===== src/rtl/hazard_pkg.sv =====
// hazard_pkg -- shared encodings and widths for the pipeline hazard unit.
//   FWD_*  : execute-stage operand select encodings
//   REG_W  : register-index width
//   CNT_W  : multi-cycle busy counter width
package hazard_pkg;

    localparam int REG_W = 5;
    localparam int CNT_W = 4;

    typedef enum logic [1:0] {
        FWD_RF  = 2'b00,
        FWD_WB  = 2'b01,
        FWD_MEM = 2'b10
    } fwd_e;

    // A producer stage feeds a consumer register only when it actually
    // writes, targets the same index, and that index is not $zero.
    function automatic logic reg_hit(input logic             we,
                                     input logic [REG_W-1:0] dst,
                                     input logic [REG_W-1:0] src);
        return we && (dst == src) && (src != '0);
    endfunction

endpackage


===== src/rtl/hazard_unit_md_busy_counter.sv =====
// md_busy_counter -- occupancy counter for the multi-cycle mult/div unit.
// Ports:
//   clk, rst_n : clock, asynchronous active-low reset (clears counter)
//   start      : multi-cycle op enters execute this cycle
//   busy       : unit occupied (counter != 0), registered timing
// A start seen while already busy is ignored; the stall logic upstream
// keeps that from happening.
module md_busy_counter
    import hazard_pkg::*;
#(
    parameter int MD_LATENCY = 4
) (
    input  logic clk,
    input  logic rst_n,
    input  logic start,
    output logic busy
);

    localparam logic [CNT_W-1:0] LOAD_VAL = CNT_W'(MD_LATENCY - 1);

    logic [CNT_W-1:0] count;
    logic [CNT_W-1:0] count_next;

    always_comb begin
        count_next = count;
        if (count != '0)
            count_next = count - 1'b1;
        else if (start)
            count_next = LOAD_VAL;
    end

    always_ff @(posedge clk or negedge rst_n) begin
        if (!rst_n)
            count <= '0;
        else
            count <= count_next;
    end

    assign busy = (count != '0);

endmodule


===== src/rtl/hazard_unit.sv =====
// hazard_unit -- forwarding and stall control for a 5-stage MIPS-style pipe.
// Ports:
//   clk, rst_n               : clock, asynchronous active-low reset
//   RsD/RtD, RsE/RtE         : decode / execute source registers
//   WriteReg{E,M,W}          : destination register per stage
//   RegWrite{E,M,W}          : destination write enable per stage
//   MemtoReg{E,M}            : stage holds a load
//   BranchD                  : decode holds a branch comparing RsD/RtD
//   MdUseD                   : decode needs the mult/div unit
//   MdStartE                 : multi-cycle op enters execute
//   ForwardAE/BE             : execute operand select (hazard_pkg::fwd_e)
//   ForwardAD/BD             : decode comparator takes ALUOutM
//   StallF/StallD/FlushE     : hold fetch, hold decode, bubble execute
//   MdBusy                   : multi-cycle unit occupied
//   StallCount               : saturating count of StallD cycles
//                              (only with HAZARD_STALL_CNT_EN defined)
// Everything except the busy counter (and optional stall counter) is
// combinational.
module hazard_unit
    import hazard_pkg::*;
#(
    parameter int MD_LATENCY = 4
) (
    input  logic             clk,
    input  logic             rst_n,
    input  logic [REG_W-1:0] RsD,
    input  logic [REG_W-1:0] RtD,
    input  logic [REG_W-1:0] RsE,
    input  logic [REG_W-1:0] RtE,
    input  logic [REG_W-1:0] WriteRegE,
    input  logic [REG_W-1:0] WriteRegM,
    input  logic [REG_W-1:0] WriteRegW,
    input  logic             RegWriteE,
    input  logic             RegWriteM,
    input  logic             RegWriteW,
    input  logic             MemtoRegE,
    input  logic             MemtoRegM,
    input  logic             BranchD,
    input  logic             MdUseD,
    input  logic             MdStartE,
    output logic [1:0]       ForwardAE,
    output logic [1:0]       ForwardBE,
    output logic             ForwardAD,
    output logic             ForwardBD,
    output logic             StallF,
    output logic             StallD,
    output logic             FlushE,
`ifdef HAZARD_STALL_CNT_EN
    output logic [31:0]      StallCount,
`endif
    output logic             MdBusy
);

    logic lw_stall;
    logic br_stall;
    logic md_stall;
    logic stall;

    md_busy_counter #(.MD_LATENCY(MD_LATENCY)) u_md_cnt (
        .clk   (clk),
        .rst_n (rst_n),
        .start (MdStartE),
        .busy  (MdBusy)
    );

    // Memory stage is checked first so the youngest result wins.
    always_comb begin
        ForwardAE = FWD_RF;
        if (reg_hit(RegWriteM, WriteRegM, RsE))
            ForwardAE = FWD_MEM;
        else if (reg_hit(RegWriteW, WriteRegW, RsE))
            ForwardAE = FWD_WB;

        ForwardBE = FWD_RF;
        if (reg_hit(RegWriteM, WriteRegM, RtE))
            ForwardBE = FWD_MEM;
        else if (reg_hit(RegWriteW, WriteRegW, RtE))
            ForwardBE = FWD_WB;
    end

    assign ForwardAD = reg_hit(RegWriteM, WriteRegM, RsD);
    assign ForwardBD = reg_hit(RegWriteM, WriteRegM, RtD);

    // A load in execute delivers its data too late for the next instruction.
    assign lw_stall = MemtoRegE && (RtE != '0) && ((RtE == RsD) || (RtE == RtD));

    // Branch resolves in decode: wait for an ALU result still in execute,
    // or for a load still in memory (ALUOutM is not its data yet).
    assign br_stall = BranchD &&
                      (reg_hit(RegWriteE, WriteRegE, RsD) ||
                       reg_hit(RegWriteE, WriteRegE, RtD) ||
                       reg_hit(MemtoRegM, WriteRegM, RsD) ||
                       reg_hit(MemtoRegM, WriteRegM, RtD));

    assign md_stall = MdUseD && MdBusy;

    assign stall  = lw_stall || br_stall || md_stall;
    assign StallF = stall;
    assign StallD = stall;
    assign FlushE = stall;

`ifdef HAZARD_STALL_CNT_EN
    always_ff @(posedge clk or negedge rst_n) begin
        if (!rst_n)
            StallCount <= '0;
        else if (StallD && (StallCount != 32'hFFFF_FFFF))
            StallCount <= StallCount + 32'd1;
    end
`endif

endmodule


===== config.mk =====
export PLATFORM = ihp-sg13g2
export DESIGN_NAME = hazard_unit
export DESIGN_NICKNAME = d
export VERILOG_FILES = /design/src/rtl/hazard_pkg.sv /design/src/rtl/hazard_unit_md_busy_counter.sv /design/src/rtl/hazard_unit.sv
export SDC_FILE = /design/constraint.sdc
export NUM_CORES = 1
export LEC_CHECK = 0
export BUFFER_PORTS_ARGS = -buffer_cell sg13g2_buf_2
export CORE_MARGIN = 24
export CORE_UTILIZATION = 35
export DETAILED_ROUTE_END_ITERATION = 6
export HOLD_SLACK_MARGIN = 0.1
export MAX_ROUTING_LAYER = Metal4
export PLACE_DENSITY = 0.72
export SLEW_MARGIN = 10
export SYNTH_ARGS = -nofsm -noshare
export SYNTH_HDL_FRONTEND = slang
export SYNTH_HIERARCHICAL = 1
export SYNTH_SLANG_ARGS = --single-unit

===== constraint.sdc =====
create_clock -name clk -period 0.9 [get_ports clk]
set_input_delay 0.045 -clock clk [delete_from_list [all_inputs] [get_ports clk]]
set_output_delay 0.045 -clock clk [all_outputs]
set_load 0.02 [all_outputs]

======== Yosys cells after proc, flatten, opt, wreduce, memory -nomap -nowiden ========
Index checks and enable logic that the tools add are counted.
storage, ports and cells
  register bits after elaboration ......... 4
  bits of input ports ..................... 45
  output and inout bits ................... 10
  word-level logic and storage cells ...... 54
operators by class
  add/sub/neg operators ................... 1
  eq/ne operators ......................... 10
  multiplexer cells ....................... 6
  reductions and logical operators ........ 36
operators by type and width
  cell                                               count
  equality test 5 bit                                10
  logical AND 1 bit                                  24
  nonzero test 5 bit                                 4
  2-to-1 mux 4 bit                                   2
  logical OR 1 bit                                   6
  2-to-1 mux 2 bit                                   2
  nonzero test 4 bit                                 1
  subtractor 4 x 1 -> 4 bit (second input constant)  1
  2-to-1 mux 1 bit                                   2
  nonzero test 2 bit                                 1

======== Depth between registers and ports, before layout ========
Gate-level depths: netlist of the first run.
  depth after elaboration ................. 9
  depth in mapped cells ................... 6

======== Hierarchy ========
Netlist of the first run, hierarchy kept.
by module, submodules not included
  module           times used  cells an instance  area an instance (µm²)
  hazard_unit      1           94                 1,173.9
  md_busy_counter  1           15                 341.1

======== Worst setup path after synthesis of the first run ========
OpenSTA, ideal clock, no wires.
  kind .................................... register to output
  start point ............................. register u_md_cnt.count[0]
  end point ............................... output StallD
  arrival ................................. 1.009 ns
  required time ........................... 0.855 ns
  path slack .............................. -0.154 ns
  cell stages (with the launch flop) ...... 6
  path buffers ............................ 1
  path through ............................ dfrbpq_1 -> nor3_2 -> nand2b_1 -> and2_1 -> or4_1 -> buf_1
between the ends
  cells in the longest elaborated chain, start to end .. 3
RTL lines
  element                   RTL line                           RTL
  start: declaration        hazard_unit_md_busy_counter.sv:21  logic [CNT_W-1:0] count;
  start signal: assignment  hazard_unit_md_busy_counter.sv:36  count <= count_next;
  nonzero test 4 bit        hazard_unit_md_busy_counter.sv:39  assign busy = (count != '0);
  via MdBusy                hazard_unit.sv:51                  output logic MdBusy
  logical AND 1 bit         hazard_unit.sv:95                  assign md_stall = MdUseD && MdBusy;
  logical OR 1 bit          hazard_unit.sv:97                  assign stall = lw_stall || br_stall || md_stall;
  end: declaration          hazard_unit.sv:46                  output logic StallD,
The timed path passes the listed nets, and every way through them passes these cells.

======== Worst setup path after layout of the first run ========
  start point ............................. input RtE[0]
  end point ............................... output FlushE
between the ends
  cells in the longest elaborated chain, start to end .. 5
  elaborated cells between the ends (all ways) .. 8
  those cells by class .................... 2 x eq/ne; 6 x reduce/logical
RTL lines
  element                                                           RTL line           RTL
  start: declaration                                                hazard_unit.sv:29  input logic [REG_W-1:0] RtE,
  equality test 5 bit / nonzero test 5 bit (equally long branches)  hazard_unit.sv:85  assign lw_stall = MemtoRegE && (RtE != '0) && ((RtE == RsD) || (RtE == RtD));
  logical OR 1 bit / logical AND 1 bit (equally long branches)      hazard_unit.sv:85
  logical AND 1 bit *                                               hazard_unit.sv:85
  logical OR 1 bit * (2 in a row)                                   hazard_unit.sv:97
  end: declaration                                                  hazard_unit.sv:47  output logic FlushE,
Every way passes the cells marked *; elsewhere a longest branch is shown, timed or not.

==> metrics.md, run 1 <==
| Metric | Value |
|---|---|
| Initial core utilization | 0.3809 |
| Largest net degree at the start of global routing | 6 |
| CP Launch Type | primary input |
| Dpl ws | -0.01423 ns |
| FMAX | ~1.1 GHz |
| Largest registers | u_md_cnt/count (4) |
| CP most frequent cell | buf_2 |
| Overall Power | 1.022 mW |
| Synth Net Count | around 150 |
| Area of the core | 3977 sq um |
| Synthesized area | ~1500 sq um |
| Clock Skew | between 0.00004 and 0.00005 ns |
| Vias in the first global route | roughly 1100 |
| Yosys top cell area share | 0.2491 |
| Antenna violations before repair | 0 |
| N_diodes | 0 |
| Die Span Y | between 100 and 150 um |
| Cell variety after synth | 21 |
| Top cells by area, synth | xnor2_1 (25%), xor2_1 (24%), dfrbpq_1 (13%), nor4_1 (6.5%), nand4_1 (4.3%) |
| Final period utilization | 1.046 |
| Post-route antenna net violation count | 0 |
| GRT Residual Overflow | 0 |
| Max Cap Viol | 0 |
| # port buffers | 54 |
| Global-route wire length before repair | ~7000 um |
| Total number of vias | 977 |
| Die area | approximately 13000 sq um |
| Max-fanout violation count | 0 |
| Clock transition at path regs | ~0.03 ns |
| Worst setup path startpoint | RtE[0] |
| Clock Latency Late Sink | ~0.13 ns |
| Synth area leader | xnor2_1 |
| Hold Path Class | primary input to asynchronous set/reset pin |
| Critical Path AT | 0.90 ns |
| GPL Wtd Cong | about 0.75 |
| DRC viols | 0 |
| Critical path required time | 0.85 ns |
| Layout overhead on the synthesized area | 43.11% |
| Top cells by count, synth | xnor2_1 (26), xor2_1 (25), nor4_1 (9) |
| Ports | 55 |
| Routed WL | 4712 um |
| FF-to-FF path depth | 3 |
| Vias per inst | about 5.4 |
| Clock buffer depth | 2 |
| DPL Wire Length | between 4000 and 5000 um |
| Pleak | 123.2 nW |
| Hold Slack | 0.1093 ns |
| Worst reg2reg path startpoint | u_md_cnt/count[0]$_DFFE_PN0P_ |
| Row count | 16 |
| Delay of the slowest critical-path stage | 0.15 ns |
| Count of final setup violators | 3 |
| Post-Synthesis Cells | 109 |
| Worst path slowest cell | or4_1 |
| Syn. warnings | 4 |
| Most flop-heavy register | u_md_cnt/count |
| CTS tree | built |
| Cts hold-fix bufs | 0 |
| Root buf cell | buf_2 |
| Crit path kind | primary input to output port |
| Count leader, synth | xnor2_1 |
| PwrDens | 471.3 nW/um^2 |
| Iter 0 DRT Violations | 34 |
| Clock sinks | 4 |
| Final #Nets | around 230 |
| Critical Path Sink Type | output port |
| Worst-path maximum fanout | 3 |
| Top_reg_cell synth | dfrbpq_1 |
| Synth Register Bits | 4 |
| H-tree levels | 1 |
| Final hold violations | 0 |
| Max IR drop VDD | approximately 3.2 mV |
| Setup ws final | -0.04147 ns |
| Ratio of cells with drive above 1 in the final layout | 0.3778 |
| Fin crit period | approximately 0.94 ns |
| Status | finished with violations |
| RSZ-0062 raised after global routing | true |
| Final Slew Violations | 0 |
| Die width | between 100 and 150 um |
| Worst Tran Pin Value | around 0.2 ns |
| Avg WL per Cell | about 26 um |
| CTS buffer count | 3 |
| Drt pass-1 iters | 4 |
| GRT Total Usage | 0.06909 |
| Mean Syn Cell Area | about 14 sq um |
| Violated checks | setup timing |
| Tapcells | 0 |
| Rel. slew slack | 0.9205 |
| Max reg flops | 4 |
| Part of the Yosys area used for sequential elements | 0.1293 |
| Worst path cell trace | buf_2, buf_1, xor2_1, nor3_1, nand3_1, a21oi_1, or4_1, buf_2 |
==> area by class of cell <==
class	count	area, sq um
timing repair buffer	70	629.6
clock buffer	3	27.22
sequential	4	199.6
multi-input combinational	103	1312
fill	245	1809
==> metal layers <==
metal / wire [um] / track usage / share of wire / vias up
Metal3: 2251 / 0.08369 / 0.48 / 24
Metal2: 2349 / 0.1190 / 0.50 / 427
Metal5: 0 / - / 0 / -
Metal4: 111 / 0 / 0.024 / 0
Metal1: - / - / - / 526
==> layout by cell type, fill, tap and decap left out, drive strengths merged, types with 4 or more instances in the layout <==
cell,instances
buf,73
dfrbpq,4
nand2,4
nand2b,4
nand3,4
nand4,6
nor2b,4
nor3,5
nor4,12
xnor2,26
xor2,25
==> power by group <==
part / switching, mW / internal, mW / total (mW)
clock network: 0.0389 / 0.0648 / 0.104
logic: 0.287 / 0.308 / 0.594
registers: 0.0170 / 0.307 / 0.324
total: 0.343 / 0.679 / 1.02
==> through the flow <==
stage | TNS [ns] | utilization | instances | cell area [sq um]
after floorplan | -0.1221 | - | 109 | 1522
final | -0.1028 | 0.5452 | 180 | 2168
after CTS | -0.1062 | 0.5397 | 178 | 2146
after detailed placement | -0.04200 | 0.5219 | 172 | 2076
after global routing | -0.3633 | 0.5452 | 180 | 2168
after global placement | 0 | 0.5219 | 172 | 2076
==> path summary, 6_finish.rpt <==
check,to,slack (ns)
worst max-delay path,FlushE,-0.04
worst min-delay path,u_md_cnt/count[0]$_DFFE_PN0P_,0.11
worst max register to register,u_md_cnt/count[2]$_DFFE_PN0P_,0.24
worst min register to register,u_md_cnt/count[3]$_DFFE_PN0P_,0.34
max in group asynchronous,u_md_cnt/count[1]$_DFFE_PN0P_,0.77
min in group clk,u_md_cnt/count[0]$_DFFE_PN0P_,0.13
==> worst max-delay path, delay by kind of cell <==
| kind | cells | cell delay (ns) |
|---|---|---|
| buffers and inverters | 3 | 0.28 |
| AO/OA/AOI/OAI | 1 | 0.11 |
| AND/OR/NAND/NOR | 3 | 0.35 |
| XOR/XNOR | 1 | 0.11 |
==> timing repair <==
action                     CTS  global route
pin swaps                    1             2
setup endpoints to repair    3             4
setup buffers                3             2
resized for setup            2             2
gates cloned                 0             0
==> kinds of logic after synthesis <==
group	share of synthesized area
XOR/XNOR	0.4886
AND/OR/NAND/NOR	0.3425
buffers and inverters	0.009581
flip-flops	0.1293
AO/OA/AOI/OAI	0.01796
multiplexers	0.01198
Power figures use the tool's default switching activity.
==> run 2, diff against run 1 <==
--- a/config.mk
+++ b/config.mk
@@ -5,13 +5,14 @@
 export SDC_FILE = /design/constraint.sdc
 export NUM_CORES = 1
 export LEC_CHECK = 0
-export BUFFER_PORTS_ARGS = -buffer_cell sg13g2_buf_2
+export BUFFER_PORTS_ARGS = -buffer_cell sg13g2_buf_4
 export CORE_MARGIN = 24
 export CORE_UTILIZATION = 35
 export DETAILED_ROUTE_END_ITERATION = 6
 export HOLD_SLACK_MARGIN = 0.1
 export MAX_ROUTING_LAYER = Metal4
-export PLACE_DENSITY = 0.72
+export PLACE_DENSITY = 0.68
+export RECOVER_POWER = 25
 export SLEW_MARGIN = 10
 export SYNTH_ARGS = -nofsm -noshare
 export SYNTH_HDL_FRONTEND = slang
==> metrics.md, run 2 (synthesis results as in run 1) <==
| Metric | Value |
|---|---|
| Most flop-heavy register | u_md_cnt/count (unchanged) |
| Layout overhead on the synthesized area | 60.12% (was 43.11%) |
| N_diodes | 0 (unchanged) |
| FMAX | 1.077 GHz (was 1.062 GHz) |
| Metal4 WL | 23 um (was 111 um) |
| Max reg flops | 4 (unchanged) |
| Delay-heaviest family, CP | simple AND/OR/NAND/NOR gates (unchanged) |
| Largest registers | u_md_cnt/count (4) (unchanged) |
| GRT Total Usage | 0.07743 (was 0.06909) |
| Highest metal used | Metal4 (unchanged) |
| Vias per inst | 5.426 (was 5.428) |
| Status | finished with violations (unchanged) |
| Final period utilization | 1.032 (was 1.046) |
| Worst setup path startpoint | u_md_cnt/count[0]$_DFFE_PN0P_ (was RtE[0]) |
| Global-route wire length before repair | 7754 um (was 7041 um) |
| H-tree levels | 1 (unchanged) |
| Hold Path Class | primary input to flop (was primary input to asynchronous set/reset pin) |
| Worst path slowest cell | or4_1 (unchanged) |
| CP Launch Type | flop (was primary input) |
| Setup ws final | -0.02893 ns (was -0.04147 ns) |
| CTS buffer count | 3 (unchanged) |
| Comb pwr share | 0.623 (was 0.582) |
| # port buffers | 54 (unchanged) |
| Max Cap Viol | 0 (unchanged) |
| Clock buffer depth | 2 (unchanged) |
| PwrDens | 472.7 nW/um^2 (was 471.3 nW/um^2) |
| Worst reg2reg path startpoint | u_md_cnt/count[0]$_DFFE_PN0P_ (unchanged) |
| Final Slew Violations | 0 (unchanged) |
| Count of final setup violators | 3 (unchanged) |
| Hold EP | u_md_cnt/count[0]$_DFFE_PN0P_ |
| Hold Slack | 0.1237 ns (was 0.1093 ns) |
| Avg WL per Cell | 28.69 um (was 26.18 um) |
| Die Span Y | 113.8 um (unchanged) |
| Root buf cell | buf_2 (unchanged) |
| Hold depth | 3 |
| Max IR drop VDD | 5.302 mV (was 3.174 mV) |
| Iter 0 DRT Violations | 31 (was 34) |
| GRT Residual Overflow | 0 (unchanged) |
| Worst Tran Pin Value | 0.2279 ns (was 0.1994 ns) |
| Sw Ratio | 0.3202 (was 0.3353) |
| Fillers | 229 (was 245) |
| Pleak | 114.2 nW (was 123.2 nW) |
| Routed wl Metal3 | 2278 um (was 2251 um) |
| DPL Wire Length | 4471 um (was 4214 um) |
| Fin crit period | 0.9289 ns (was 0.9415 ns) |
| Post-route antenna net violation count | 0 (unchanged) |
| Ports | 55 (unchanged) |
| WP buf/inv | 1 (was 3) |
| Initial core utilization | 0.3809 (unchanged) |
| CTS tree | built (unchanged) |
| Clock Skew | 0.00004002 ns (was 0.00004310 ns) |
| Total number of vias | 955 (was 977) |
| Routed WL | 5050 um (was 4712 um) |
| Die width | 113.8 um (unchanged) |
| Commonest non-fill, non-tap cells in the layout | buf_4 (53), xnor2_1 (26), xor2_1 (25), buf_1 (10), nor4_1 (9) (was buf_2 (57), xnor2_1 (26), xor2_1 (25), buf_1 (14), nor4_1 (9)) |
| Overall Power | 1.147 mW (was 1.022 mW) |
| FF-to-FF path depth | 4 (was 3) |
| DRC viols | 0 (unchanged) |
| Delay of the slowest critical-path stage | 0.19 ns (was 0.15 ns) |
| Tapcells | 0 (unchanged) |
| Area of the core | 3977 sq um (unchanged) |
| Ratio of cells with drive above 1 in the final layout | 0.3807 (was 0.3778) |
| Antenna violations before repair | 0 (unchanged) |
| Clock sinks | 4 (unchanged) |
| GPL Wtd Cong | 0.7209 (was 0.7503) |
| Final hold violations | 0 (unchanged) |
| R2r setup slk | 0.17 ns (was 0.24 ns) |
| Critical Path AT | 0.88 ns (was 0.90 ns) |
| Seq pwr share | 0.282 (was 0.317) |
| Vias in the first global route | 1146 (was 1107) |
| Internal Pwr Total | 779.3 uW (was 679.1 uW) |
| Worst-path maximum fanout | 3 (unchanged) |
| Rel. slew slack | 0.9091 (was 0.9205) |
| Drt pass-1 iters | 4 (unchanged) |
| Critical Path Sink Type | output port (unchanged) |
| Crit path kind | flop to output port (was primary input to output port) |
| Commonest non-fill, non-tap cell in the layout | buf_4 (was buf_2) |
| Largest net degree at the start of global routing | 6 (unchanged) |
| Dpl ws | -0.01252 ns (was -0.01423 ns) |
| Worst path cell trace | nor3_2, nand2b_1, and2_1, or4_1, buf_4 (was buf_2, buf_1, xor2_1, nor3_1, nand3_1, a21oi_1, or4_1, buf_2) |
| RR Endpoint | u_md_cnt/count[2]$_DFFE_PN0P_ (unchanged) |
| Clock Latency Late Sink | 0.13 ns (about the same) |
| Max-fanout violation count | 0 (unchanged) |
| RSZ-0062 raised after global routing | true (unchanged) |
| Final #Nets | 223 (was 227) |
| Worst min-delay path startpoint | MdStartE |
| Violated checks | setup timing (unchanged) |
| Row count | 16 (unchanged) |
| Clock power share | 0.095 (was 0.102) |
| Psw | 367.2 uW (was 342.6 uW) |
| Routed length on Metal2 | 2748 um (was 2349 um) |
| Clock transition at path regs | 0.03 ns (about the same) |
| Die area | 12950 sq um (unchanged) |
| Critical path required time | 0.85 ns (about the same) |
==> run 2: cell count changes in the layout (fill, tap and decap cells not counted), sizes merged <==
cell         delta
dlygate4sd3     +1
buf             -5
==> run 2: routing by layer <==
metal   track usage  vias up
Metal3      0.08938        6
Metal4            0        0
Metal1            -      524
Metal2       0.1392      425
Metal5            -        -
==> run 2: per-stage QoR <==
step / setup TNS [ns] / std cells / util / cell area (sq um)
finish: -0.08661 / 176 / 0.6099 / 2426
global route: -0.4247 / 176 / 0.6099 / 2426
CTS: -0.2729 / 175 / 0.6063 / 2411
detailed placement: -0.03584 / 165 / 0.5844 / 2324
global placement: 0 / 165 / 0.5844 / 2324
floorplan: -0.1221 / 109 / - / 1522
==> run 2: timing repair <==
action / in CTS / in global routing
hold buffers: 1 / 0
pin swaps: 1 / 3
resized for setup: 0 / 3
setup buffers: 6 / 2
endpoints found under the setup margin: 3 / 6
endpoints found under the hold margin: 4 / 0
==> run 2: power by group through the flow <==
stage | Clock (mW) | Sequential, mW | Combinational [mW]
3_3_place_gp | 0 | 0.326 | 0.599
4_1_cts | 0.111 | 0.325 | 0.673
2_1_floorplan | 0 | 0.347 | 0.292
6_report | 0.109 | 0.323 | 0.714
3_5_place_dp | 0 | 0.327 | 0.619
5_1_grt | 0.126 | 0.328 | 0.781
==> run 2: tightest hold or removal path, stage by stage <==
cell	delay, ns
buf_4	0.07
nor4_2	0.03
nor2_1	0.05
==> run 2: how the worst max path moves through the flow <==
stage	depth (start not counted)	endpoint	slack, ns
after floorplan	5	StallD	-0.06
after global placement	7	FlushE	0.01
after detailed placement	8	StallD	-0.01
after CTS	5	StallD	-0.07
after global routing	5	StallF	-0.11
final	5	FlushE	-0.03
==> run 2: area by class of cell <==
class                      count  area (sq um)  share of cell area
multi-input combinational    103          1308              0.5393
clock buffer                   3         27.22             0.01122
sequential                     4         199.6             0.08227
timing repair buffer          66         890.9              0.3672
==> run 3, diff against run 2 <==
--- a/config.mk
+++ b/config.mk
@@ -5,13 +5,13 @@
 export SDC_FILE = /design/constraint.sdc
 export NUM_CORES = 1
 export LEC_CHECK = 0
-export BUFFER_PORTS_ARGS = -buffer_cell sg13g2_buf_4
 export CORE_MARGIN = 24
 export CORE_UTILIZATION = 35
 export DETAILED_ROUTE_END_ITERATION = 6
+export DONT_BUFFER_PORTS = 1
 export HOLD_SLACK_MARGIN = 0.1
 export MAX_ROUTING_LAYER = Metal4
-export PLACE_DENSITY = 0.68
+export PLACE_DENSITY = 0.53
 export RECOVER_POWER = 25
 export SLEW_MARGIN = 10
 export SYNTH_ARGS = -nofsm -noshare
==> metrics.md, run 3 (synthesis results as in run 1) <==
| Metric | Value |
|---|---|
| Rel. slew slack | 0.9122 (was 0.9091) |
| Internal Pwr Total | 669.6 uW (was 779.3 uW) |
| Pleak | 142.4 nW (was 114.2 nW) |
| Clock Latency Late Sink | 0.13 ns (about the same) |
| CP Launch Type | flop (unchanged) |
| H-tree levels | 1 (unchanged) |
| Initial core utilization | 0.3809 (unchanged) |
| Final #Nets | 177 (was 223) |
| Setup_tns | -0.01227 ns (was -0.08661 ns) |
| Clock sinks | 4 (unchanged) |
| Clock transition at path regs | 0.03 ns (about the same) |
| Overall Power | 953.3 uW (was 1.147 mW) |
| Largest net degree at the start of global routing | 6 (unchanged) |
| Dpl ws | 0.07259 ns (was -0.01252 ns) |
| Seq pwr share | 0.339 (was 0.282) |
| Final period utilization | 1.005 (was 1.032) |
| Worst setup path startpoint | u_md_cnt/count[2]$_DFFE_PN0P_ (was u_md_cnt/count[0]$_DFFE_PN0P_) |
| Largest registers | u_md_cnt/count (4) (unchanged) |
| Critical Path Sink Type | output port (unchanged) |
| Violated checks | setup timing (unchanged) |
| Routed length on Metal2 | 2110 um (was 2748 um) |
| GRT Residual Overflow | 0 (unchanged) |
| Worst Tran Pin Value | 0.2201 ns (was 0.2279 ns) |
| Max Cap Viol | 0 (unchanged) |
| Global-route wire length before repair | 6350 um (was 7754 um) |
| Setup ws final | -0.004098 ns (was -0.02893 ns) |
| Drt pass-1 iters | 3 (was 4) |
| Root buf cell | buf_2 (unchanged) |
| Die Span Y | 113.8 um (unchanged) |
| Commonest non-fill, non-tap cells in the layout | xnor2_1 (26), xor2_1 (25), buf_1 (15), nor4_1 (9), nand4_1 (6) (was buf_4 (53), xnor2_1 (26), xor2_1 (25), buf_1 (10), nor4_1 (9)) |
| Final hold violations | 0 (unchanged) |
| Row count | 16 (unchanged) |
| CP Capture Point | StallF (was FlushE) |
| Sw Ratio | 0.2975 (was 0.3202) |
| Clock power share | 0.128 (was 0.095) |
| Hold Path Class | primary input to output port (was primary input to flop) |
| Most flop-heavy register | u_md_cnt/count (unchanged) |
| Crit path kind | flop to output port (unchanged) |
| Comb pwr share | 0.533 (was 0.623) |
| RSZ-0062 raised after global routing | true (unchanged) |
| Ports | 55 (unchanged) |
| DRC viols | 0 (unchanged) |
| RR Endpoint | u_md_cnt/count[3]$_DFFE_PN0P_ (was u_md_cnt/count[2]$_DFFE_PN0P_) |
| GRT Total Usage | 0.06323 (was 0.07743) |
| Metal4 WL | 0 um (was 23 um) |
| Total number of vias | 790 (was 955) |
| FMAX | 1.106 GHz (was 1.077 GHz) |
| Antenna violations before repair | 0 (unchanged) |
| Vias in the first global route | 853 (was 1146) |
| Tapcells | 0 (unchanged) |
| Max IR drop VDD | 4.554 mV (was 5.302 mV) |
| Vias per inst | 6.031 (was 5.426) |
| Post-route antenna net violation count | 0 (unchanged) |
| Iter 0 DRT Violations | 27 (was 31) |
| CTS buffer count | 3 (unchanged) |
| FF-to-FF path depth | 7 (was 4) |
| # port buffers | 0 (was 54) |
| Routed WL | 4322 um (was 5050 um) |
| N_diodes | 0 (unchanged) |
| Clock Skew | 0.004028 ns (was 0.00004002 ns) |
| Die area | 12950 sq um (unchanged) |
| GPL Wtd Cong | 0.7075 (was 0.7209) |
| Fin crit period | 0.9041 ns (was 0.9289 ns) |
| Status | finished with violations (unchanged) |
| Commonest non-fill, non-tap cell in the layout | xnor2_1 (was buf_4) |
| CTS tree | built (unchanged) |
| Avg WL per Cell | 32.99 um (was 28.69 um) |
| R2r setup slk | 0.14 ns (was 0.17 ns) |
| Final Slew Violations | 0 (unchanged) |
| Max-fanout violation count | 0 (unchanged) |
| Die width | 113.8 um (unchanged) |
| Clock buffer depth | 2 (unchanged) |
| Psw | 283.6 uW (was 367.2 uW) |
| Fillers | 271 (was 229) |
| DPL Wire Length | 3827 um (was 4471 um) |
| PwrDens | 549.6 nW/um^2 (was 472.7 nW/um^2) |
| Critical Path AT | 0.86 ns (was 0.88 ns) |
| Max reg flops | 4 (unchanged) |
| Layout overhead on the synthesized area | 14.49% (was 60.12%) |
| Worst reg2reg path startpoint | u_md_cnt/count[2]$_DFFE_PN0P_ (was u_md_cnt/count[0]$_DFFE_PN0P_) |
| Worst-path maximum fanout | 3 (unchanged) |
| Ratio of cells with drive above 1 in the final layout | 0.1145 (was 0.3807) |
| Critical path required time | 0.85 ns (about the same) |
| Routed wl Metal3 | 2211 um (was 2278 um) |
| Area of the core | 3977 sq um (unchanged) |
| Count of final setup violators | 3 (unchanged) |
-- run 3: worst min path at each step --
stage	end	from	depth (start not counted)	slack [ns]
after floorplan	u_md_cnt/count[1]$_DFFE_PN0P_	rst_n	0	0.14
after global placement	u_md_cnt/count[0]$_DFFE_PN0P_	rst_n	0	0.14
after detailed placement	u_md_cnt/count[2]$_DFFE_PN0P_	rst_n	0	0.14
after CTS	ForwardAD	RegWriteM	1	0.22
after global routing	ForwardAD	RegWriteM	1	0.22
final	ForwardAD	RegWriteM	1	0.21
-- run 3: area by class of cell --
class                      count  area [sq um]  area share
clock buffer                   4         34.47     0.01987
multi-input combinational    103          1305      0.7521
sequential                     4         199.6      0.1151
timing repair buffer          20         196.0      0.1130
-- run 3: power groups by stage --
stage	Sequential (mW)	Combinational, mW	Clock, mW
final	0.323	0.508	0.122
after global routing	0.327	0.556	0.137
after CTS	0.323	0.479	0.125
after detailed placement	0.326	0.399	0
after global placement	0.324	0.394	0
after floorplan	0.347	0.292	0
-- run 3: repair_timing --
action / CTS / global route
setup buffers: 8 / 4
pin swaps: 1 / 1
resized for setup: 0 / 1
endpoints found under the setup margin: 3 / 4
hold buffers: 2 / 0
endpoints found under the hold margin: 6 / 0
-- run 3: per-layer routing --
layer | part of all wire | global-route usage | up-vias
Metal1 | - | - | 427
Metal2 | 0.49 | 0.1034 | 363
Metal3 | 0.51 | 0.08084 | 0
Metal4 | 0 | 0 | 0
Metal5 | 0 | - | -
-- run 3: worst max-delay path: stages (launching register included) --
cell and delay [ns]:
dfrbpq_2 0.18, nor3_2 0.10, nand2b_1 0.08, and2_1 0.08, or4_1 0.18, buf_8 0.10
-- run 3: through the flow --
stage / util / area [sq um] / hold slack (ns) / std cells
final: 0.4361 / 1735 / 0.2149 / 131
after global placement: 0.4005 / 1593 / 0.1443 / 115
after CTS: 0.4320 / 1718 / 0.2171 / 129
after floorplan: - / 1522 / 0.1420 / 109
after global routing: 0.4361 / 1735 / 0.2194 / 131
after detailed placement: 0.4005 / 1593 / 0.1439 / 115
